`src/rtl/al_const_capture_if.sv`:
```
// Auto-load constant capture bus: sequencer read strobes in, active-constant read port and load status out.
interface al_const_capture_if;
  logic        AL_START;
  logic        AL_ABORT;
  logic        RD_DATA_VLD;
  logic [5:0]  RD_IDX;
  logic [15:0] RD_DATA;
  logic [5:0]  HOST_IDX;
  logic [15:0] HOST_DATA;
  logic        CONST_VALID;
  logic        COMMIT;
  logic [4:0]  LOAD_STATUS;
  logic [15:0] CKSUM;
  logic [5:0]  WORD_CNT;

  modport master (
    output AL_START, AL_ABORT, RD_DATA_VLD, RD_IDX, RD_DATA, HOST_IDX,
    input  HOST_DATA, CONST_VALID, COMMIT, LOAD_STATUS, CKSUM, WORD_CNT
  );

  modport slave (
    input  AL_START, AL_ABORT, RD_DATA_VLD, RD_IDX, RD_DATA, HOST_IDX,
    output HOST_DATA, CONST_VALID, COMMIT, LOAD_STATUS, CKSUM, WORD_CNT
  );
endinterface

```
`src/rtl/al_const_capture.sv`:
```
// Captures the last-parameter-block auto-load into a shadow file, verifies magic (and checksum when
// AL_CONST_CKSUM_EN is defined) and commits the whole set atomically to the active constant registers.
module al_const_capture #(
  parameter int          NWORDS = 34,
  parameter logic [15:0] MAGIC  = 16'hDCFE
) (
  input logic              CLK,
  input logic              RST,
  al_const_capture_if.slave bus
);
  localparam int DATA_W = 16;
  localparam int IDX_W  = 6;
  localparam logic [IDX_W-1:0] LAST_IDX = IDX_W'(NWORDS - 1);
  localparam logic [IDX_W-1:0] CNT_MAX  = IDX_W'(NWORDS);

  localparam logic [2:0] S_IDLE    = 3'd0;
  localparam logic [2:0] S_CAPTURE = 3'd1;
  localparam logic [2:0] S_CHECK   = 3'd2;
  localparam logic [2:0] S_COMMIT  = 3'd3;
  localparam logic [2:0] S_DONE    = 3'd4;
  localparam logic [2:0] S_ERR     = 3'd5;

  logic [2:0]        state;
  logic [DATA_W-1:0] shadow [NWORDS];
  logic [DATA_W-1:0] active [NWORDS];
  logic [DATA_W-1:0] cksum;
  logic [IDX_W-1:0]  word_cnt;
  logic              st_abort;
  logic              st_seq_err;
  logic              st_magic_err;
  logic              st_cksum_err;
  logic              st_done;
  logic              const_valid;
  logic              commit_p1;
  logic [DATA_W-1:0] host_data_p1;

  logic              magic_bad;
  logic              cksum_bad;
  logic              in_order;

  function automatic logic [DATA_W-1:0] wrap_add(input logic [DATA_W-1:0] a,
                                                 input logic [DATA_W-1:0] b);
    return a + b;
  endfunction

  function automatic logic [IDX_W-1:0] sat_inc(input logic [IDX_W-1:0] c);
    return (c >= CNT_MAX) ? CNT_MAX : c + IDX_W'(1);
  endfunction

  assign magic_bad = (shadow[0] != MAGIC);
  assign in_order  = (bus.RD_IDX == word_cnt);

`ifdef AL_CONST_CKSUM_EN
  // The last word is the two's complement of the others, so a clean load sums to zero.
  assign cksum_bad = (cksum != '0);
`else
  assign cksum_bad = 1'b0;
`endif

  always_ff @(posedge CLK or posedge RST) begin
    if (RST) begin
      state        <= S_IDLE;
      cksum        <= '0;
      word_cnt     <= '0;
      st_abort     <= 1'b0;
      st_seq_err   <= 1'b0;
      st_magic_err <= 1'b0;
      st_cksum_err <= 1'b0;
      st_done      <= 1'b0;
      const_valid  <= 1'b0;
      commit_p1    <= 1'b0;
      for (int i = 0; i < NWORDS; i++) begin
        shadow[i] <= '0;
        active[i] <= '0;
      end
    end else begin
      commit_p1 <= 1'b0;
      // A restart wins over everything, even a pending check or commit; a coincident strobe is lost.
      if (bus.AL_START) begin
        state        <= S_CAPTURE;
        cksum        <= '0;
        word_cnt     <= '0;
        st_abort     <= 1'b0;
        st_seq_err   <= 1'b0;
        st_magic_err <= 1'b0;
        st_cksum_err <= 1'b0;
        st_done      <= 1'b0;
      end else begin
        case (state)
          S_CAPTURE: begin
            if (bus.AL_ABORT) begin
              st_abort <= 1'b1;
              st_done  <= 1'b1;
              state    <= S_ERR;
            end else if (bus.RD_DATA_VLD) begin
              if (in_order) begin
                shadow[bus.RD_IDX] <= bus.RD_DATA;
                cksum              <= wrap_add(cksum, bus.RD_DATA);
                word_cnt           <= sat_inc(word_cnt);
                if (bus.RD_IDX == LAST_IDX) state <= S_CHECK;
              end else begin
                st_seq_err <= 1'b1;
                st_done    <= 1'b1;
                state      <= S_ERR;
              end
            end
          end
          S_CHECK: begin
            st_magic_err <= magic_bad;
            st_cksum_err <= cksum_bad;
            if (magic_bad || cksum_bad) begin
              st_done <= 1'b1;
              state   <= S_ERR;
            end else begin
              state <= S_COMMIT;
            end
          end
          // Whole shadow file moves in one edge so consumers never see a mixed set.
          S_COMMIT: begin
            for (int i = 0; i < NWORDS; i++) active[i] <= shadow[i];
            commit_p1   <= 1'b1;
            const_valid <= 1'b1;
            st_done     <= 1'b1;
            state       <= S_DONE;
          end
          default: ;
        endcase
      end
    end
  end

  // Registered host read port
  always_ff @(posedge CLK or posedge RST) begin
    if (RST) begin
      host_data_p1 <= '0;
    end else begin
      host_data_p1 <= (bus.HOST_IDX < CNT_MAX) ? active[bus.HOST_IDX] : '0;
    end
  end

  assign bus.HOST_DATA   = host_data_p1;
  assign bus.CONST_VALID = const_valid;
  assign bus.COMMIT      = commit_p1;
  assign bus.LOAD_STATUS = {st_abort, st_seq_err, st_magic_err, st_cksum_err, st_done};
  assign bus.CKSUM       = cksum;
  assign bus.WORD_CNT    = word_cnt;
endmodule

```
`src/flat_wrapper.sv`:
```
// flat-port wrapper written by rule: the top's interface ports become plain ports
module al_const_capture_flat 
#(
  parameter int          NWORDS = 34,
  parameter logic [15:0] MAGIC  = 16'hDCFE
)
  (CLK, RST, bus_AL_START, bus_AL_ABORT, bus_RD_DATA_VLD, bus_RD_IDX, bus_RD_DATA, bus_HOST_IDX, bus_HOST_DATA, bus_CONST_VALID, bus_COMMIT, bus_LOAD_STATUS, bus_CKSUM, bus_WORD_CNT);
  al_const_capture_if bus_i ();
  input logic CLK;
  input logic RST;
  input wire logic [$bits(bus_i.AL_START)-1:0] bus_AL_START;
  input wire logic [$bits(bus_i.AL_ABORT)-1:0] bus_AL_ABORT;
  input wire logic [$bits(bus_i.RD_DATA_VLD)-1:0] bus_RD_DATA_VLD;
  input wire logic [$bits(bus_i.RD_IDX)-1:0] bus_RD_IDX;
  input wire logic [$bits(bus_i.RD_DATA)-1:0] bus_RD_DATA;
  input wire logic [$bits(bus_i.HOST_IDX)-1:0] bus_HOST_IDX;
  output wire logic [$bits(bus_i.HOST_DATA)-1:0] bus_HOST_DATA;
  output wire logic [$bits(bus_i.CONST_VALID)-1:0] bus_CONST_VALID;
  output wire logic [$bits(bus_i.COMMIT)-1:0] bus_COMMIT;
  output wire logic [$bits(bus_i.LOAD_STATUS)-1:0] bus_LOAD_STATUS;
  output wire logic [$bits(bus_i.CKSUM)-1:0] bus_CKSUM;
  output wire logic [$bits(bus_i.WORD_CNT)-1:0] bus_WORD_CNT;
  assign bus_i.AL_START = bus_AL_START;
  assign bus_i.AL_ABORT = bus_AL_ABORT;
  assign bus_i.RD_DATA_VLD = bus_RD_DATA_VLD;
  assign bus_i.RD_IDX = bus_RD_IDX;
  assign bus_i.RD_DATA = bus_RD_DATA;
  assign bus_i.HOST_IDX = bus_HOST_IDX;
  assign bus_HOST_DATA = bus_i.HOST_DATA;
  assign bus_CONST_VALID = bus_i.CONST_VALID;
  assign bus_COMMIT = bus_i.COMMIT;
  assign bus_LOAD_STATUS = bus_i.LOAD_STATUS;
  assign bus_CKSUM = bus_i.CKSUM;
  assign bus_WORD_CNT = bus_i.WORD_CNT;
  al_const_capture #(.NWORDS(NWORDS), .MAGIC(MAGIC)) u_core (.CLK(CLK), .RST(RST), .bus(bus_i));
endmodule
```
`config.mk`:
```
export PLATFORM = ihp-sg13g2
export DESIGN_NAME = al_const_capture_flat
export DESIGN_NICKNAME = d
export VERILOG_FILES = /design/src/rtl/al_const_capture_if.sv /design/src/rtl/al_const_capture.sv /design/src/flat_wrapper.sv
export SDC_FILE = /design/constraint.sdc
export NUM_CORES = 2
export LEC_CHECK = 0
export BUFFER_PORTS_ARGS = -buffer_cell sg13g2_buf_2
export CAP_MARGIN = 25
export CORE_MARGIN = 20
export CORE_UTILIZATION = 42
export DETAILED_ROUTE_END_ITERATION = 10
export PLACE_DENSITY = 0.62
export SYNTH_ARGS = -nofsm -noshare
export SYNTH_HDL_FRONTEND = slang
export SYNTH_SLANG_ARGS = --single-unit
export TNS_END_PERCENT = 30
```
`constraint.sdc`:
```
create_clock -name CLK -period 19.1 [get_ports CLK]
set_input_delay 0.955 -clock CLK [delete_from_list [all_inputs] [get_ports CLK]]
set_output_delay 0.955 -clock CLK [all_outputs]
set_load 0.02 [all_outputs]
```
==> impl_metrics.json <==
{
  "ir_worst_vdd_mv": 0.8205,
  "synth_common_cells": "1135 x dfrbpq_1, 1082 x mux2_1, 199 x buf_1, 160 x mux4_1, 73 x nor2_1",
  "setup.worst_path.class": "in2reg",
  "cts_tree": "built",
  "nets": 3583,
  "drtAntennaViolNets": 0,
  "synth_top_area_share_pct": 63.31,
  "fin_cells": 3563,
  "path_delay_family": "buffers and inverters",
  "synth_seq_cells": 1135,
  "outcome": "finished, violations left",
  "port_buffers": 76,
  "r2r-start": "u_core.state[2]",
  "final_max_slew_viol_count": 0,
  "nWellTaps": 0,
  "grt_max_degree": 17,
  "die_h_um": 497.3,
  "die_area_um2": 247300,
  "start_util_pct": 42.37,
  "cellPowerDensity_nw_per_um2": 57.81,
  "cts_buffer_depth": 4,
  "min_from": "u_core.shadow[8]",
  "core_area_um2": 207300,
  "post-route-util_pct": 47.60,
  "worst_pin_slew_ns": 1.161,
  "antenna_cells": 0,
  "placed_cell_area_um2": 89360,
  "cts-resized-gates": 0,
  "p_leak_nw": 7588,
  "dr.pass1.iters": 5,
  "period_minus_slack_ns": 3.695,
  "grt_pass1_vias": 29642,
  "ys_warn_count": 1,
  "failed_checks": "max-fanout violations",
  "syn-num-nets": 3107,
  "sw_frac_of_total_pct": 14.63,
  "dp.cells": 3357,
  "end_kind": "flip-flop",
  "startpoint_type": "input port",
  "grt.overflow.total": 0,
  "cp_num_buf_inv": 12,
  "postSynthAreaPerCell_um2": 28.57,
  "whs_ns": 0.2822,
  "synth_cell_types": 36,
  "htree_levels": 5,
  "design_area_um2": 98670,
  "cts_buffers": 191,
  "dpl.hpwl_mm": 124.4,
  "ys_seq_area_share_pct": 63.31,
  "synth_area_leaders": "dfrbpq_1 63%, mux2_1 22%, mux4_1 6.9%, buf_1 1.6%, o21ai_1 0.63%",
  "netlist_area_um2": 87820,
  "avgViaCountPerCell": 7.421,
  "post-cts-setup-buffers": 0,
  "io_pins": 78,
  "p_clk_share_pct": 40.4,
  "vias": 26442,
  "fin_crit_sh_pct": 19.35,
  "fmax_mhz": 270.6,
  "syn-instance-count": 3074,
  "ctsHoldBuffers": 0,
  "clkTransAtPathRegs_ns": 0.02,
  "grt_pass1_wl_mm": 245.7,
  "die_width_um": 497.3,
  "required_ns": 19.38,
  "hold_class": "reg2reg",
  "p_total_mw": 5.704,
  "clkSinkCount": 1135,
  "wire_per_inst_um": 46.78,
  "yosys.area_share.xor_xnor_pct": 0.5289,
  "grt_antenna_before_repair": 3,
  "drtIter0Drc": 1268,
  "place_congestion": 0.4775,
  "metal4_length_mm": 3.181,
  "crit_arrival_ns": 3.98,
  "critPathSlowestCell": "nor3_1",
  "clk_latency_ns": 0.41,
  "dr_wl_metal3_mm": 76.18,
  "pre_cts_ws_ns": 15.00,
  "synth_comb_area_leader": "multiplexers",
  "setup-tns-final_ns": 0,
  "crit_fanout": 8,
  "fanout_violations": 1,
  "cpMostUsedCell": "buf_1",
  "slew_headroom_pct": 53.71,
  "internal_power_mw": 4.862,
  "final.setup.worst_slack_ns": 15.40,
  "layout-drive-gt1-share_pct": 8.280,
  "drc": 0,
  "synth_compound_area_share_pct": 1.132,
  "yosys.area.top_type": "dfrbpq_1",
  "p_seq_share_pct": 56.6,
  "crit_path_start": "bus_AL_START",
  "setup_viol": 0,
  "muxShareOfSynthArea_pct": 29.30,
  "rsz0062_at_grt": "no",
  "area_growth_pct": 12.35,
  "yosysMostFrequentCell": "dfrbpq_1",
  "root_buffer": "buf_16",
  "yosys.area_share.simple_pct": 2.456,
  "synth_ff_type": "dfrbpq_1",
  "hold_violations": 0,
  "path_cells": "buf_2, nor3_1, buf_1, buf_1, buf_1, buf_1, buf_1, buf_1, buf_1, buf_1, buf_1, buf_1, buf_1, mux2_1",
  "p_switching_mw": 0.8347,
  "routed_wl_mm": 166.7,
  "drv_cap": 0,
  "slowest_delay_ns": 0.40,
  "wl_metal2_mm": 87.31,
  "skew_ns": 0.01579,
  "p_comb_share_pct": 3.1,
  "grt.total_usage_pct": 8.556,
  "fp-row-count": 120
}
==> power by group through the flow <==
stage | logic, mW | clock network [mW] | registers (mW)
after CTS | 0.178 | 2.31 | 3.23
final | 0.176 | 2.30 | 3.23
after global routing | 0.188 | 2.39 | 3.23
after global placement | 0.173 | 0 | 3.25
after floorplan | 0.125 | 0 | 3.34
after detailed placement | 0.177 | 0 | 3.25
==> flip-flops by register name, indices dropped and copies added, names as in the netlist, 3 cells and up <==
register	count
u_core.bus.WORD_CNT	6
u_core.active	544
u_core.bus.CKSUM	16
u_core.shadow	544
u_core.state	3
u_core.bus.HOST_DATA	16
==> cell type report <==
| type | count | area, um2 |
|---|---|---|
| clock inverter | 1 | 5.443 |
| multi-input combinational | 1628 | 29340 |
| sequential | 1135 | 55600 |
| fill | 10603 | 108600 |
| clock buffer | 205 | 9299 |
| tie | 1 | 7.258 |
| timing repair buffer | 573 | 4297 |
| inverter | 20 | 110.7 |
==> cells by family (layout without fill, tap and decap cells) <==
logic type / after synthesis / in the layout
multiplexers: 1242 / 1242
flip-flops: 1135 / 1135
buffers and inverters: 310 / 799
AND/OR/NAND/NOR: 248 / 248
AO/OA/AOI/OAI: 106 / 106
XOR/XNOR: 32 / 32
other: 1 / 1
==> per-layer routing <==
metal / vias up / track usage [%] / share of wire (%)
Metal1: 13123 / - / -
Metal2: 13004 / 20.36 / 52
Metal3: 313 / 14.13 / 46
Metal4: 2 / 0.3177 / 1.9
Metal5: - / 0 / 0.0084
==> worst paths after layout <==
path,endpoint,slack (ns),cells past startpoint
min reg2reg,u_core.shadow[8],0.28,2
min,u_core.shadow[8],0.28,2
max in group asynchronous,u_core.bus.COMMIT,15.43,14
min in group asynchronous,u_core.active[314],0.79,2
max reg2reg,u_core.active[240],15.67,14
max,u_core.active[240],15.40,14
==> cell usage in the layout (no fill, tap or decap), types with 5 or more instances in the layout <==
master,instances
or3_1,5
nor3_1,13
mux2_1,1082
nand2b_1,6
dfrbpq_1,1135
inv_1,20
buf_16,205
or2_1,5
nor2b_1,21
nand3b_1,5
nand2_1,62
and2_1,11
buf_1,497
xnor2_1,25
buf_2,76
a21oi_1,36
nor2_1,73
mux4_1,160
o21ai_1,61
nand3_1,18
nor4_1,6
nand4_1,9
xor2_1,7
==> tightest hold or removal path: stages (launching register included) <==
cell and delay [ns]:
dfrbpq_1 0.17, nand2_1 0.04, o21ai_1 0.04
Note: power is estimated with default switching activity, not from simulation.
